===== src/rtl/hba_quad_sampler_pkg.sv =====
// Shared definitions for the hba_quad snapshot master: register map, ctrl
// enable mask, sequencer states and the fixed six-step transfer table.
package hba_quad_sampler_pkg;

    localparam logic [7:0] QUAD_REG_CTRL  = 8'd0;
    localparam logic [7:0] QUAD_REG_Q0_LO = 8'd1;
    localparam logic [7:0] QUAD_REG_Q0_HI = 8'd2;
    localparam logic [7:0] QUAD_REG_Q1_LO = 8'd3;
    localparam logic [7:0] QUAD_REG_Q1_HI = 8'd4;

    localparam logic [7:0] CTRL_EN_MASK = 8'h03;

    localparam logic [2:0] STEP_LAST = 3'd5;

    typedef enum logic [2:0] {
        ST_IDLE,
        ST_REQ,
        ST_XFER,
        ST_GAP,
        ST_DONE
    } state_t;

    // Steps 0 and 5 both target the ctrl register (freeze / re-enable).
    function automatic logic [7:0] stepReg(input logic [2:0] step);
        case (step)
            3'd1:    stepReg = QUAD_REG_Q0_LO;
            3'd2:    stepReg = QUAD_REG_Q0_HI;
            3'd3:    stepReg = QUAD_REG_Q1_LO;
            3'd4:    stepReg = QUAD_REG_Q1_HI;
            default: stepReg = QUAD_REG_CTRL;
        endcase
    endfunction

    function automatic logic stepIsRead(input logic [2:0] step);
        return (step >= 3'd1) && (step <= 3'd4);
    endfunction

endpackage


===== src/rtl/hba_quad_sampler_xfer.sv =====
// Single-transfer HBA master engine: holds select/abus/rnw/dbus stable from
// start until the slave acks or the wait limit expires.
module hba_master_xfer
    import hba_quad_sampler_pkg::*;
#(
    parameter int DBUS_WIDTH     = 8,
    parameter int ADDR_WIDTH     = 12,
    parameter int TIMEOUT_CYCLES = 255
) (
    input  logic                  i_clk,
    input  logic                  i_rst_n,
    input  logic                  i_start,
    input  logic                  i_rnw,
    input  logic [ADDR_WIDTH-1:0] i_addr,
    input  logic [DBUS_WIDTH-1:0] i_wdata,
    input  logic [DBUS_WIDTH-1:0] i_dbus,
    input  logic                  i_xferack,
    output logic                  o_select,
    output logic                  o_rnw,
    output logic [ADDR_WIDTH-1:0] o_abus,
    output logic [DBUS_WIDTH-1:0] o_dbus,
    output logic                  o_done,
    output logic [DBUS_WIDTH-1:0] o_rdata,
    output logic                  o_timeout
);

    localparam int CNT_W = $clog2(TIMEOUT_CYCLES + 1);

    logic                  r_active;
    logic                  r_rnw;
    logic [ADDR_WIDTH-1:0] r_addr;
    logic [DBUS_WIDTH-1:0] r_wdata;
    logic [CNT_W-1:0]      r_cnt;
    logic                  w_timeout;

    // Fires on the TIMEOUT_CYCLES-th selected cycle that still has no ack.
    assign w_timeout = r_active && !i_xferack && (r_cnt == CNT_W'(TIMEOUT_CYCLES - 1));

    always_ff @(posedge i_clk or negedge i_rst_n) begin
        if (!i_rst_n) begin
            r_active <= 1'b0;
            r_rnw    <= 1'b0;
            r_addr   <= '0;
            r_wdata  <= '0;
            r_cnt    <= '0;
        end else if (i_start) begin
            r_active <= 1'b1;
            r_rnw    <= i_rnw;
            r_addr   <= i_addr;
            r_wdata  <= i_wdata;
            r_cnt    <= '0;
        end else if (r_active && (i_xferack || w_timeout)) begin
            r_active <= 1'b0;
            r_cnt    <= '0;
        end else if (r_active) begin
            r_cnt <= r_cnt + 1'b1;
        end
    end

    assign o_select  = r_active;
    assign o_rnw     = r_active && r_rnw;
    assign o_abus    = r_active ? r_addr : '0;
    assign o_dbus    = (r_active && !r_rnw) ? r_wdata : '0;
    assign o_done    = r_active && i_xferack;
    assign o_rdata   = i_dbus;
    assign o_timeout = w_timeout;

endmodule


===== src/rtl/hba_quad_sampler.sv =====
// HBA bus master that freezes hba_quad, reads both 16-bit encoder counts,
// re-enables it and publishes the coherent pair on a valid/ready port.
module hba_quad_sampler
    import hba_quad_sampler_pkg::*;
#(
    parameter int DBUS_WIDTH        = 8,
    parameter int PERIPH_ADDR_WIDTH = 4,
    parameter int REG_ADDR_WIDTH    = 8,
    parameter int ADDR_WIDTH        = PERIPH_ADDR_WIDTH + REG_ADDR_WIDTH,
    parameter int QUAD_PERIPH_ADDR  = 0,
    parameter int TIMEOUT_CYCLES    = 255
) (
    input  logic                  hba_clk,
    input  logic                  hba_reset_n,
    input  logic                  trigger,
    input  logic [7:0]            ctrl_run,
    output logic                  master_req,
    input  logic                  master_grant,
    output logic                  master_select,
    output logic                  master_rnw,
    output logic [ADDR_WIDTH-1:0] master_abus,
    output logic [DBUS_WIDTH-1:0] master_dbus,
    input  logic [DBUS_WIDTH-1:0] hba_dbus,
    input  logic                  hba_xferack,
    output logic [15:0]           snap_left,
    output logic [15:0]           snap_right,
    output logic                  snap_valid,
    input  logic                  snap_ready,
    output logic                  overrun,
    output logic                  bus_err,
    input  logic                  clr_status,
    output logic                  busy
);

    state_t                r_state;
    state_t                w_stateNext;
    logic [2:0]            r_step;
    logic                  r_seqErr;
    logic                  r_pend;
    logic [15:0]           r_capLeft;
    logic [15:0]           r_capRight;
    logic [15:0]           r_snapLeft;
    logic [15:0]           r_snapRight;
    logic                  r_snapValid;
    logic                  r_overrun;
    logic                  r_busErr;

    logic                  w_go;
    logic                  w_start;
    logic                  w_done;
    logic                  w_timeout;
    logic [ADDR_WIDTH-1:0] w_addr;
    logic [DBUS_WIDTH-1:0] w_wdata;
    logic [DBUS_WIDTH-1:0] w_rdata;

    assign w_go    = (r_state == ST_IDLE) && !r_snapValid && (trigger || r_pend);
    assign w_addr  = {PERIPH_ADDR_WIDTH'(QUAD_PERIPH_ADDR), REG_ADDR_WIDTH'(stepReg(r_step))};
    assign w_wdata = (r_step == 3'd0) ? DBUS_WIDTH'(ctrl_run & ~CTRL_EN_MASK)
                                      : DBUS_WIDTH'(ctrl_run);

    always_ff @(posedge hba_clk or negedge hba_reset_n) begin
        if (!hba_reset_n) begin
            r_state <= ST_IDLE;
        end else begin
            r_state <= w_stateNext;
        end
    end

    // A failed sequence still finishes with the re-enable write but publishes nothing.
    always_comb begin
        w_stateNext = r_state;
        w_start     = 1'b0;
        case (r_state)
            ST_IDLE: begin
                if (w_go) begin
                    w_stateNext = ST_REQ;
                end
            end
            ST_REQ: begin
                if (master_grant) begin
                    w_stateNext = ST_XFER;
                    w_start     = 1'b1;
                end
            end
            ST_XFER: begin
                if (w_timeout) begin
                    w_stateNext = (r_step == STEP_LAST) ? ST_IDLE : ST_GAP;
                end else if (w_done) begin
                    if (r_step != STEP_LAST) begin
                        w_stateNext = ST_GAP;
                    end else begin
                        w_stateNext = r_seqErr ? ST_IDLE : ST_DONE;
                    end
                end
            end
            ST_GAP: begin
                w_stateNext = ST_XFER;
                w_start     = 1'b1;
            end
            ST_DONE: begin
                w_stateNext = ST_IDLE;
            end
            default: begin
                w_stateNext = ST_IDLE;
            end
        endcase
    end

    always_ff @(posedge hba_clk or negedge hba_reset_n) begin
        if (!hba_reset_n) begin
            r_step      <= '0;
            r_seqErr    <= 1'b0;
            r_pend      <= 1'b0;
            r_capLeft   <= '0;
            r_capRight  <= '0;
            r_snapLeft  <= '0;
            r_snapRight <= '0;
            r_snapValid <= 1'b0;
            r_overrun   <= 1'b0;
            r_busErr    <= 1'b0;
        end else begin
            if (w_go) begin
                r_step   <= '0;
                r_seqErr <= 1'b0;
            end else if (r_state == ST_XFER) begin
                if (w_timeout) begin
                    r_seqErr <= 1'b1;
                    r_step   <= STEP_LAST;
                end else if (w_done && (r_step != STEP_LAST)) begin
                    r_step <= r_step + 3'd1;
                end
            end

            if ((r_state == ST_XFER) && w_done) begin
                case (r_step)
                    3'd1:    r_capLeft[7:0]   <= w_rdata[7:0];
                    3'd2:    r_capLeft[15:8]  <= w_rdata[7:0];
                    3'd3:    r_capRight[7:0]  <= w_rdata[7:0];
                    3'd4:    r_capRight[15:8] <= w_rdata[7:0];
                    default: ;
                endcase
            end

            // A trigger that coincides with consuming the latch re-arms it.
            if (w_go) begin
                r_pend <= trigger && r_pend;
            end else if (trigger) begin
                r_pend <= 1'b1;
            end

            if (trigger && r_pend && !w_go) begin
                r_overrun <= 1'b1;
            end else if (clr_status) begin
                r_overrun <= 1'b0;
            end

            if (w_timeout) begin
                r_busErr <= 1'b1;
            end else if (clr_status) begin
                r_busErr <= 1'b0;
            end

            if (r_state == ST_DONE) begin
                r_snapLeft  <= r_capLeft;
                r_snapRight <= r_capRight;
                r_snapValid <= 1'b1;
            end else if (r_snapValid && snap_ready) begin
                r_snapValid <= 1'b0;
            end
        end
    end

    hba_master_xfer #(
        .DBUS_WIDTH     (DBUS_WIDTH),
        .ADDR_WIDTH     (ADDR_WIDTH),
        .TIMEOUT_CYCLES (TIMEOUT_CYCLES)
    ) u_xfer (
        .i_clk     (hba_clk),
        .i_rst_n   (hba_reset_n),
        .i_start   (w_start),
        .i_rnw     (stepIsRead(r_step)),
        .i_addr    (w_addr),
        .i_wdata   (w_wdata),
        .i_dbus    (hba_dbus),
        .i_xferack (hba_xferack),
        .o_select  (master_select),
        .o_rnw     (master_rnw),
        .o_abus    (master_abus),
        .o_dbus    (master_dbus),
        .o_done    (w_done),
        .o_rdata   (w_rdata),
        .o_timeout (w_timeout)
    );

    assign master_req = (r_state == ST_REQ) || (r_state == ST_XFER) || (r_state == ST_GAP);
    assign busy       = (r_state != ST_IDLE);
    assign snap_left  = r_snapLeft;
    assign snap_right = r_snapRight;
    assign snap_valid = r_snapValid;
    assign overrun    = r_overrun;
    assign bus_err    = r_busErr;

endmodule


===== config.mk =====
export PLATFORM = ihp-sg13g2
export DESIGN_NAME = hba_quad_sampler
export DESIGN_NICKNAME = d
export VERILOG_FILES = /design/src/rtl/hba_quad_sampler_pkg.sv /design/src/rtl/hba_quad_sampler_xfer.sv /design/src/rtl/hba_quad_sampler.sv
export SDC_FILE = /design/constraint.sdc
export NUM_CORES = 1
export LEC_CHECK = 0
export BUFFER_PORTS_ARGS = -buffer_cell sg13g2_buf_2
export CAP_MARGIN = 20
export CELL_PAD_IN_SITES_DETAIL_PLACEMENT = 1
export CELL_PAD_IN_SITES_GLOBAL_PLACEMENT = 1
export CORE_ASPECT_RATIO = 1.2
export CORE_MARGIN = 20
export CORE_UTILIZATION = 51
export CTS_CLUSTER_DIAMETER = 50
export DETAILED_ROUTE_END_ITERATION = 12
export PLACE_DENSITY = 0.86
export REMOVE_ABC_BUFFERS = 1
export SLEW_MARGIN = 20
export SYNTH_ARGS = -nofsm -noshare
export SYNTH_HDL_FRONTEND = slang
export SYNTH_HIERARCHICAL = 1
export SYNTH_SLANG_ARGS = --single-unit

===== constraint.sdc =====
create_clock -name hba_clk -period 2 [get_ports hba_clk]
set_input_delay 0.2 -clock hba_clk [delete_from_list [all_inputs] [get_ports hba_clk]]
set_output_delay 0.2 -clock hba_clk [all_outputs]
set_load 0.01 [all_outputs]

* After elaboration in Yosys (flattened, before gate mapping)
Index checks and enable logic that the tools add are counted.
** Storage, ports and cells
- Memories kept :: 0
- Bits in writable memories :: 0
- Latch bits :: 0
- Memory bits (read-only) :: 0
- Bits in registers :: 101
** Cells by class
- Add/sub/neg operators :: 2
- Mux-type cells :: 33
- Equal/unequal tests :: 14
- Shift operators :: 0
- Order comparisons :: 2
- Div/mod/pow operators :: 0
- Reductions and logical operators :: 41
- Bitwise gates (word level) :: 0
- Multiply operators :: 0
** Operators by type and width (count)
- 8-bit two-way mux :: 5
- 3-bit two-way mux :: 10
- 3-bit case mux with 4 select lines :: 2
- 1-bit logical AND :: 14
- 2-bit nonzero test :: 7
- 1-bit two-way mux :: 13
- 3-bit by 2-bit == test with 1-bit output (second input constant) :: 4
- 2-bit AND reduction :: 6
- 3-bit == test (second input constant) :: 3
- 3-bit nonzero test :: 3
- 8-bit by 1-bit adder with 8-bit output (second input constant) :: 1
- 8-bit == test (second input constant) :: 1
- 3-bit by 1-bit == test with 1-bit output (second input constant) :: 2
- 3-bit logical NOT :: 2
- 1-bit logical NOT :: 4
- 1-bit logical OR :: 4
- 2-bit two-way mux :: 2
- 2-bit != test (second input constant) :: 2
- 3-bit by 1-bit adder with 3-bit output (second input constant) :: 1
- 3-bit by 1-bit greater-or-equal comparator with 1-bit output (second input constant) :: 1
- 3-bit less-or-equal comparator (second input constant) :: 1
- 3-bit by 2-bit != test with 1-bit output (second input constant) :: 1
- 3-bit != test (second input constant) :: 1
- 3-bit AND reduction :: 1
- 1-bit case mux with 2 select lines :: 1

* Logic depth before layout (Yosys ltp)
Gate-level depths: netlist of the first run.
- Depth in word-level cells :: 7
- Depth in mapped cells :: 8
- Depth with buffers taken out :: 6

* Cells and area by module
The synthesis of the first run kept the hierarchy.
** By module, submodules not included
- hba_quad_sampler :: cells each 214, instances 1, area each 5557.5 um^2
- hba_master_xfer :: cells each 137, instances 1, area each 2627.3 um^2

* Least setup slack after synthesis of the first run
No wires, ideal clock.
- Path type :: register to register
- From :: register u_xfer.r_active, in the netlist u_xfer/o_select
- To :: register r_capLeft[0]
- Data arrival time :: 1.078 ns
- Clock period less this slack :: 1.200 ns
- Buffers on the path :: 2
- Slack :: 0.800 ns
- Data required time :: 1.878 ns
- Cell stages (with the launch flop) :: 8
- Cell sequence :: dfrbpq_1 > buf_4 > inv_1 > nor2_1 > nand2_1 > nor4_1 > buf_2 > mux2_1
** Between the ends
- Cells in the longest elaborated chain, start to end :: 3
** RTL lines
- start: declaration :: line hba_quad_sampler_xfer.sv:29 : logic r_active;
- start signal: assignment :: line hba_quad_sampler_xfer.sv:41 : r_active <= 1'b0;
- start signal: assignment :: line hba_quad_sampler_xfer.sv:47 : r_active <= 1'b1;
- start signal: assignment :: line hba_quad_sampler_xfer.sv:53 : r_active <= 1'b0;
- 1-bit logical AND :: line hba_quad_sampler_xfer.sv:64 : assign o_done = r_active && i_xferack;
- net w_done :: line hba_quad_sampler.sv:50 : logic w_done;
- 1-bit logical AND :: line hba_quad_sampler.sv:134 : if ((r_state == ST_XFER) && w_done) begin
- 2-bit AND reduction (no source line)
- end signal: assignment :: line hba_quad_sampler.sv:136 : 3'd1: r_capLeft[7:0] <= w_rdata[7:0];
- end: declaration :: line hba_quad_sampler.sv:40 : logic [15:0] r_capLeft;
The timed path passes the listed nets, and every way through them passes these cells.
A chain may end at the register's enable or synchronous reset.

* Worst setup path in the final report of the first run
- From :: register u_xfer.r_active, in the netlist u_xfer/o_select
- To :: output master_abus[4]
** Between the ends
- Cells in the longest elaborated chain, start to end :: 1
** RTL lines
- 8-bit two-way mux :: line hba_quad_sampler_xfer.sv:62 : assign o_abus = r_active ? r_addr : '0;
- end: declaration :: line hba_quad_sampler.sv:21 : output logic [ADDR_WIDTH-1:0] master_abus,
No other way between the ends.

==> impl_metrics.tcl, run 1 <==
set metrics [dict create \
    cts.path.max_buffers 2 \
    grt_overflow 0 \
    die_y_um 179 \
    crit_type "reg -> out" \
    groute.usage.overall 0.0745 \
    dr_total_vias 2970 \
    drc 0 \
    cts_tree "built" \
    worst_slew_pin_slew_ns 0.342 \
    final_util 0.603 \
    power_mw 6.08 \
    num_rows 36 \
    dpl_cell_area_um2 8980 \
    die_width_um 156 \
    relSlewSlack 0.864 \
    fmax_ghz 0.695 \
    antenna_found_initial 0 \
    synth_seq_cells 105 \
    seq_area_frac_synth 0.628 \
    cts_made_buffers 17 \
    arrival_ns 1.24 \
    netlist.top_cell.by_area "dfrbpq_1" \
    fin_cells 478 \
    area_growth_pct 15.4 \
    worstReg2RegStart "r_state[1]" \
    setup_viol 0 \
    ys_top_cells_by_area "dfrbpq_1, mux2_1, and2_1, nor2_1, buf_4" \
    powerDensity_nw_per_um2 644 \
    yosysWarningCount 4 \
    final_hold_viol_count 0 \
    io_pins 82 \
    slew_violations 0 \
    routabilityCongestion 0.533 \
    place_inst 452 \
    rsz0062_at_grt "false" \
    status "finished with violations" \
    setup-tns-final_ns 0 \
    r2r_slack_ns 0.57 \
    avgSynthCellArea_um2 23.3 \
    fin_area_um2 9450 \
    dr.first_iter.drc_count 142 \
    final.setup_skew_ns 0.00279 \
    whs_path_depth 2 \
    cp_max_fo 8 \
    grt_pass1_wl_mm 22.8 \
    fill_cells 945 \
    ys_types 30 \
    initial_core_util 0.522 \
    wl_mm 14.9 \
    cts.sinks 105 \
    grt_max_degree 17 \
    die_area_um2 27800 \
    register_area_um2 5140 \
    drive_above_1_share 0.224 \
    clk_pin_slew_ns 0.04 \
    drv_fanout 1 \
    taps 0 \
    grt_pass1_vias 3160 \
    cap_violations 0 \
    dr.pass1.iters 4 \
    ant_nets 0 \
    post-route-period-util 0.719 \
    start_kind "flop" \
    min_path_type "in -> reg" \
    port_buffers 81 \
    period_needed_ns 1.44 \
    power_leakage_nw 401 \
    whs_endpoint "u_xfer/r_wdata[3]" \
    ctsHoldBuffers 2 \
    irDropWorstVdd_mv 4.97 \
    required_ns 1.80 \
    multi_input_area_um2 2730 \
    r2r-end "u_xfer/r_addr[8]" \
    r2r.worst_path.cells 5 \
    wl_per_cell_um 31.2 \
    viasPerCell 6.21 \
    hold_slack_ns 0.0508 \
    cts-root-buf "buf_4" \
    post_cts_resized 0 \
    dp_hpwl_mm 11.3 \
    min_from "ctrl_run[3]" \
    postCtsSetupBuffers 0 \
    diodes 0 \
    nets 496 \
    crit_path_end_kind "output port" \
    worst_slack_ns 0.562 \
    clock_latency_ns 0.34 \
    pre_cts_ws_ns 0.536 \
    synth_cells 351 \
    yosysTopAreaCellShare 0.628 \
    synth_area_um2 8180 \
    coreArea_um2 15700 \
    htree_num_levels 4 \
    violations "fanout limit" \
]
## layout by cell type, fill, tap and decap left out, types with 6 or more instances in the layout
cell,Yosys,layout
buf_1,10,30
dfrbpq_1,105,105
tielo,1,9
buf_2,2,84
a21oi_1,8,8
buf_8,2,16
nand2_1,13,13
nand2b_1,6,6
inv_1,12,19
nor2_1,19,19
o21ai_1,11,11
mux2_1,85,85
and2_1,24,24
nand3_1,6,6
## final cells by class
cell class	instances	area share
Sequential cell	105	0.545
Multi-Input combinational cell	212	0.289
Timing Repair Buffer	116	0.107
Clock buffer	17	0.0415
Inverter	12	0.00692
Tie cell	9	0.00692
Clock inverter	7	0.00403
## cells in the mapped netlist
library cell and instances:
nor4_1 3, xnor2_1 4, a22oi_1 1, and3_2 1, o21ai_1 11, nor2_1 19, nand2b_2 1, or2_1 4
and3_1 1, buf_1 10, nor2_2 2, buf_2 2, a21oi_1 8, a221oi_1 4, nor2b_1 5, and4_1 2
buf_8 2, nand2_1 13, tielo 1, buf_4 7, nor3_1 5, inv_1 12, nand3_1 6, nand4_1 5
nand2b_1 6, mux2_1 85, nor2b_2 1, or2_2 1, dfrbpq_1 105, and2_1 24
## metal layers
layer   track usage  vias up  routed length, um
Metal5            0        -                  0
Metal4      0.00117        0                249
Metal3        0.110       47               6240
Metal2        0.198     1389               8430
Metal1            -     1534                  -
## worst max-delay path by stage
stage	from	end	slack, ns
2_1_floorplan	r_state[1]	u_xfer/r_cnt[6]	0.16
3_3_place_gp	master_grant	u_xfer/r_wdata[2]	0.62
3_5_place_dp	hba_xferack	r_capLeft[5]	0.54
4_1_cts	u_xfer/o_select	master_abus[4]	0.53
5_1_grt	r_state[1]	u_xfer/r_wdata[7]	0.44
6_report	u_xfer/o_select	master_abus[4]	0.56
## registers in the layout, summed over array words and instances, names as in the netlist
signal,count
snap_right,16
r_step,3
u_xfer/r_rnw,1
bus_err,1
r_state,3
u_xfer/r_cnt,8
u_xfer/o_select,1
r_seqErr,1
snap_left,16
u_xfer/r_addr,12
r_pend,1
u_xfer/r_wdata,8
snap_valid,1
r_capLeft,16
r_capRight,16
overrun,1
## where the power goes
group | total (mW) | internal [mW] | switching [mW]
registers | 3.86 | 3.62 | 0.241
clock network | 1.11 | 0.614 | 0.495
logic | 1.11 | 0.606 | 0.501
total | 6.08 | 4.84 | 1.24
## cell families after synthesis
family,count (synthesis),share of synthesized area
AO/OA/AOI/OAI,24,0.0295
XOR/XNOR,4,0.00709
buffers and inverters,33,0.0372
flip-flops,105,0.628
multiplexers,85,0.188
other,1,0.000887
AND/OR/NAND/NOR,99,0.108
## worst max-delay path, cell delays in order (launching register included)
cell	delay (ns)
dfrbpq_1	0.20
buf_1	0.19
buf_1	0.18
buf_1	0.14
and2_1	0.10
buf_2	0.08
(Power assumes the default switching activity.)
==> run 2: changes to the inputs <==
- CORE_UTILIZATION: 51 -> 42
- PLACE_DENSITY: 0.86 -> 0.75
- clock period: 2 -> 1.2 ns (I/O delays scaled with it)
==> impl_metrics.tcl, run 2 (synthesis gave the netlist of run 1 again) <==
set metrics [dict create \
    num_rows 39 \
    min_path_type "in -> reg" \
    grt_pass1_vias 3284 \
    grt_pass1_wl_mm 23.5 \
    io_pins 82 \
    slew_violations 0 \
    p_comb_frac 0.173 \
    cap_violations 0 \
    drc 0 \
    power_leakage_nw 575 \
    wl_metal2_mm 8.25 \
    die_y_um 193 \
    hold_slack_ns 0.0170 \
    dr.pass1.iters 4 \
    dp_hpwl_mm 11.7 \
    p_int_mw 9.17 \
    antenna_found_initial 0 \
    fmax_ghz 0.879 \
    seqPwrFrac 0.563 \
    viasPerCell 5.99 \
    die_area_um2 32300 \
    fin_cells 501 \
    critPathSlowestCell "dfrbpq_1" \
    drv_fanout 1 \
    wl_metal4_um 148 \
    cts.path.max_buffers 2 \
    htree_num_levels 4 \
    crit_path_end_kind "flop" \
    most-common-layout-cells "dfrbpq_1, buf_2, mux2_1, buf_1, and2_1" \
    wl_mm 15.1 \
    path_buf_inv 3 \
    max_stage_delay_ns 0.18 \
    period_needed_ns 1.14 \
    irDropWorstVdd_mv 13.9 \
    violations "fanout limit" \
    setup_viol 0 \
    groute.usage.overall 0.0654 \
    crit_type "reg -> reg" \
    final_hold_viol_count 0 \
    dr_wl_metal3_mm 6.70 \
    post-route-period-util 0.948 \
    path_cells "inv_1 -> nor2_1 -> buf_1 -> and2_1 -> and3_1 -> buf_8 -> mux2_1" \
    cts-root-buf "buf_8" \
    relSlewSlack 0.912 \
    ant_nets 0 \
    taps 0 \
    rsz0062_at_grt "true" \
    cts_tree "built" \
    coreArea_um2 18800 \
    grt_overflow 0 \
    wl_per_cell_um 30.1 \
    powerDensity_nw_per_um2 1130 \
    cts.sinks 105 \
    diodes 0 \
    dr_total_vias 3001 \
    required_ns 1.38 \
    worst_slew_pin_slew_ns 0.221 \
    port_buffers 81 \
    switching_power_mw 2.23 \
    initial_core_util 0.436 \
    path_delay_family "simple AND/OR/NAND/NOR gates" \
    grt_max_degree 17 \
    status "finished with violations" \
    clock_latency_ns 0.30 \
    clk_pin_slew_ns 0.03 \
    final.setup_skew_ns 0.00602 \
    start_kind "flop" \
    final_common_cell "dfrbpq_1" \
    nets 519 \
    cp_max_fo 8 \
    dr.first_iter.drc_count 112 \
    cts_made_buffers 17 \
    arrival_ns 1.31 \
    place_inst 474 \
    routabilityCongestion 0.543 \
    clkPwrFrac 0.264 \
    drive_above_1_share 0.251 \
    sw_frac_of_total 0.196 \
    area_growth_pct 23.1 \
    die_width_um 167 \
]
==> run 2: cell types whose count changed in the layout (fill, tap and decap cells not counted) <==
cell | before | now
nor2_1 | 19 | 18
buf_16 | 0 | 16
buf_8 | 16 | 5
buf_4 | 1 | 2
buf_1 | 30 | 36
dfrbpq_2 | 0 | 1
nor2_2 | 2 | 3
buf_2 | 84 | 95
dfrbpq_1 | 105 | 104
==> run 2: stage by stage <==
stage | setup TNS (ns) | cell area, um^2 | power (mW) | worst slack (ns) | util
2_1_floorplan | -25.97 | 8000 | 7.62 | -0.636 | -
3_3_place_gp | 0 | 9210 | 8.33 | 0.110 | 0.491
3_5_place_dp | 0 | 9210 | 8.43 | 0.0269 | 0.491
4_1_cts | 0 | 10000 | 11.5 | 0.0137 | 0.535
5_1_grt | -0.00430 | 10100 | 11.9 | -0.00430 | 0.537
6_report | 0 | 10100 | 11.4 | 0.0620 | 0.537
==> run 2: path summary, 6_finish.rpt <==
check,endpoint,cells past startpoint,start,slack [ns]
worst max-delay path,r_capRight[6],7,u_xfer/o_select,0.06
worst min-delay path,u_xfer/r_wdata[2],2,ctrl_run[2],0.02
worst max register to register,r_capRight[6],7,u_xfer/o_select,0.06
worst min register to register,r_state[2],1,r_seqErr,0.28
max in group asynchronous,r_capLeft[5],3,hba_reset_n,0.68
min in group asynchronous,snap_left[8],2,hba_reset_n,0.16
==> run 2: cell type report <==
cell class,count,area (um^2)
Clock buffer,17,749
Clock inverter,7,38.1
Fill cell,1132,8680
Inverter,12,65.3
Multi-Input combinational cell,212,2730
Sequential cell,105,5150
Tie cell,9,65.3
Timing Repair Buffer,139,1280
==> run 2: per-layer routing <==
| metal | global-route usage | share of wire |
|---|---|---|
| Metal5 | 0 | 0 |
| Metal4 | 0 | 0.0098 |
| Metal3 | 0.0994 | 0.44 |
| Metal2 | 0.172 | 0.55 |
==> run 2: power by group through the flow <==
stage	clock network, mW	registers (mW)	logic (mW)
after floorplan	0	6.36	1.26
after global placement	0	6.46	1.88
after detailed placement	0	6.47	1.96
after CTS	3.07	6.44	1.97
after global routing	3.20	6.51	2.17
final	3.01	6.42	1.97
==> run 2: repair_timing <==
action / in CTS / in global routing
pin swaps: 0 / 3
resized for setup: 2 / 5
hold buffers: 2 / 0
setup buffers: 0 / 1
endpoints found under the hold margin: 2 / 0
endpoints found under the setup margin: 6 / 27
==> run 3: changes to the inputs <==
- CORE_ASPECT_RATIO: 1.2 -> 1.25
- CORE_UTILIZATION: 42 -> 41
- SYNTH_HIERARCHICAL: 1 -> default
==> impl_metrics.tcl, run 3 <==
set metrics [dict create \
    avgSynthCellArea_um2 23.2 \
    arrival_ns 1.34 \
    final_hold_viol_count 0 \
    dpl_cell_area_um2 8350 \
    drive_above_1_share 0.253 \
    routabilityCongestion 0.512 \
    diodes 0 \
    switching_power_mw 2.04 \
    ys_types 27 \
    ys_top_cells_by_area "dfrbpq_1, mux2_1, o21ai_1, and2_1, a221oi_1" \
    coreArea_um2 17700 \
    wl_per_cell_um 31.3 \
    final_common_cell "dfrbpq_1" \
    start_kind "flop" \
    synth_cells 321 \
    irDropWorstVdd_mv 13.3 \
    yosys-top-cells-count "dfrbpq_1, mux2_1, o21ai_1" \
    grt_pass1_wl_mm 22.1 \
    power_leakage_nw 558 \
    p_comb_frac 0.157 \
    drv_fanout 1 \
    nets 476 \
    worst_slew_pin_slew_ns 0.229 \
    post-route-period-util 0.966 \
    die_area_um2 30600 \
    die_width_um 160 \
    final.setup_skew_ns 0.00390 \
    cts-root-buf "buf_8" \
    dr_total_vias 2801 \
    most-common-layout-cells "dfrbpq_1, buf_2, mux2_1, buf_1, o21ai_1" \
    port_buffers 72 \
    clkPwrFrac 0.281 \
    crit_path_end_kind "flop" \
    min_path_type "in -> reg" \
    path_cells "or2_1 -> or4_1 -> nand3_1 -> o21ai_1 -> dlygate4sd3_1" \
    powerDensity_nw_per_um2 1120 \
    io_pins 82 \
    clock_latency_ns 0.29 \
    yosysTopAreaCellShare 0.633 \
    num_rows 39 \
    required_ns 1.38 \
    dr.pass1.iters 4 \
    critPathSlowestCell "dlygate4sd3_1" \
    cts.sinks 96 \
    r2r_slack_ns 0.04 \
    p_int_mw 8.34 \
    dp_hpwl_mm 10.9 \
    htree_num_levels 4 \
    viasPerCell 6.21 \
    cts.path.max_buffers 2 \
    max_stage_delay_ns 0.37 \
    fmax_ghz 0.863 \
    grt_overflow 0 \
    drc 0 \
    initial_core_util 0.420 \
    synth_area_um2 7430 \
    taps 0 \
    slew_violations 0 \
    cts_made_buffers 17 \
    netlist.top_cell.by_area "dfrbpq_1" \
    cp_max_fo 7 \
    sw_frac_of_total 0.196 \
    area_growth_pct 24.8 \
    dr.first_iter.drc_count 122 \
    synth.most_common_cell "dfrbpq_1" \
    ys.flop_type "dfrbpq_1" \
    period_needed_ns 1.16 \
    antenna_found_initial 0 \
    die_y_um 191 \
    violations "fanout limit" \
    grt_max_degree 17 \
    synth_seq_cells 96 \
    groute.usage.overall 0.0646 \
    yosysWarningCount 1 \
    wl_mm 14.1 \
    setup_viol 0 \
    crit_type "reg -> reg" \
    fin_area_um2 9280 \
    seqPwrFrac 0.562 \
    grt_pass1_vias 3140 \
    status "finished with violations" \
    relSlewSlack 0.909 \
    clk_pin_slew_ns 0.03 \
    seq_area_frac_synth 0.633 \
    cap_violations 0 \
    cts_tree "built" \
    final_util 0.524 \
    ant_nets 0 \
]
[run 3: changes by cell type after synthesis, moves of 7 or more]
cell and change:
mux2_1 -14, dfrbpq_1 -9, o21ai_1 +9, buf_1 +8, and2_1 -7, nor2_1 -7
[run 3: cell families after synthesis]
logic type / count (synthesis) / synth area share
other: 1 / 0.000976
buffers and inverters: 31 / 0.0295
multiplexers: 71 / 0.173
flip-flops: 96 / 0.633
AND/OR/NAND/NOR: 83 / 0.107
AO/OA/AOI/OAI: 39 / 0.0561
[run 3: power groups by stage]
stage | sequential (mW) | combinational (mW) | clock, mW
finish | 5.83 | 1.63 | 2.92
detailed placement | 5.88 | 1.53 | 0
CTS | 5.84 | 1.59 | 2.97
global route | 5.91 | 1.82 | 3.08
global placement | 5.85 | 1.47 | 0
floorplan | 5.77 | 0.931 | 0
[run 3: final cells by class]
| class | instances | area (um^2) |
|---|---|---|
| fillers | 1074 | 8420 |
| multi-input cells | 193 | 2510 |
| inverters | 11 | 59.9 |
| clock buffers | 17 | 749 |
| flip-flops and latches | 96 | 4710 |
| repair buffers | 125 | 1190 |
| tie cells | 9 | 65.3 |
[run 3: critical path, delay by kind of cell (launching register included)]
kind | cells | cell delay, ns
DFF | 1 | 0.22
buffers and inverters | 1 | 0.37
and+or+nand+nor | 3 | 0.40
AOI/OAI and AO/OA | 1 | 0.04
[run 3: timing repair]
action	CTS	global route
endpoints found under the hold margin	4	0
hold buffers	5	0
gates resized for setup	5	7
pin swaps	0	2
endpoints found under the setup margin	8	24
setup buffers	0	6
[run 3: metrics by stage]
| stage | TNS (ns) | hold WS (ns) | power (mW) | setup slack [ns] | std cells |
|---|---|---|---|---|---|
| after detailed placement | 0 | 0.266 | 7.40 | 0.0141 | 423 |
| after global placement | 0 | 0.263 | 7.32 | 0.0696 | 423 |
| after CTS | 0 | 0.00456 | 10.4 | 0.00268 | 445 |
| after global routing | -0.313 | 0.00943 | 10.8 | -0.0415 | 451 |
| final | 0 | 0.0143 | 10.4 | 0.0413 | 451 |
| after floorplan | -11.11 | 0.194 | 6.70 | -0.229 | 309 |
[run 3: path summary, 6_finish.rpt]
path / start / cells after the start / to
setup / recovery: r_state[1] / 5 / overrun
hold / removal: ctrl_run[0] / 3 / u_xfer.r_wdata[0]
setup reg to reg: r_state[1] / 5 / overrun
hold reg to reg: r_seqErr / 1 / r_state[2]
max in group asynchronous: hba_reset_n / 3 / r_capRight[9]
min in group asynchronous: hba_reset_n / 2 / r_capRight[7]
[run 3: metal layers]
layer   vias up  wire [um]  global-route usage
Metal1     1477          -                   -
Metal2     1298       8070               0.169
Metal3       26       5900              0.0975
Metal4        0        131                   0
Metal5        -          0                   0
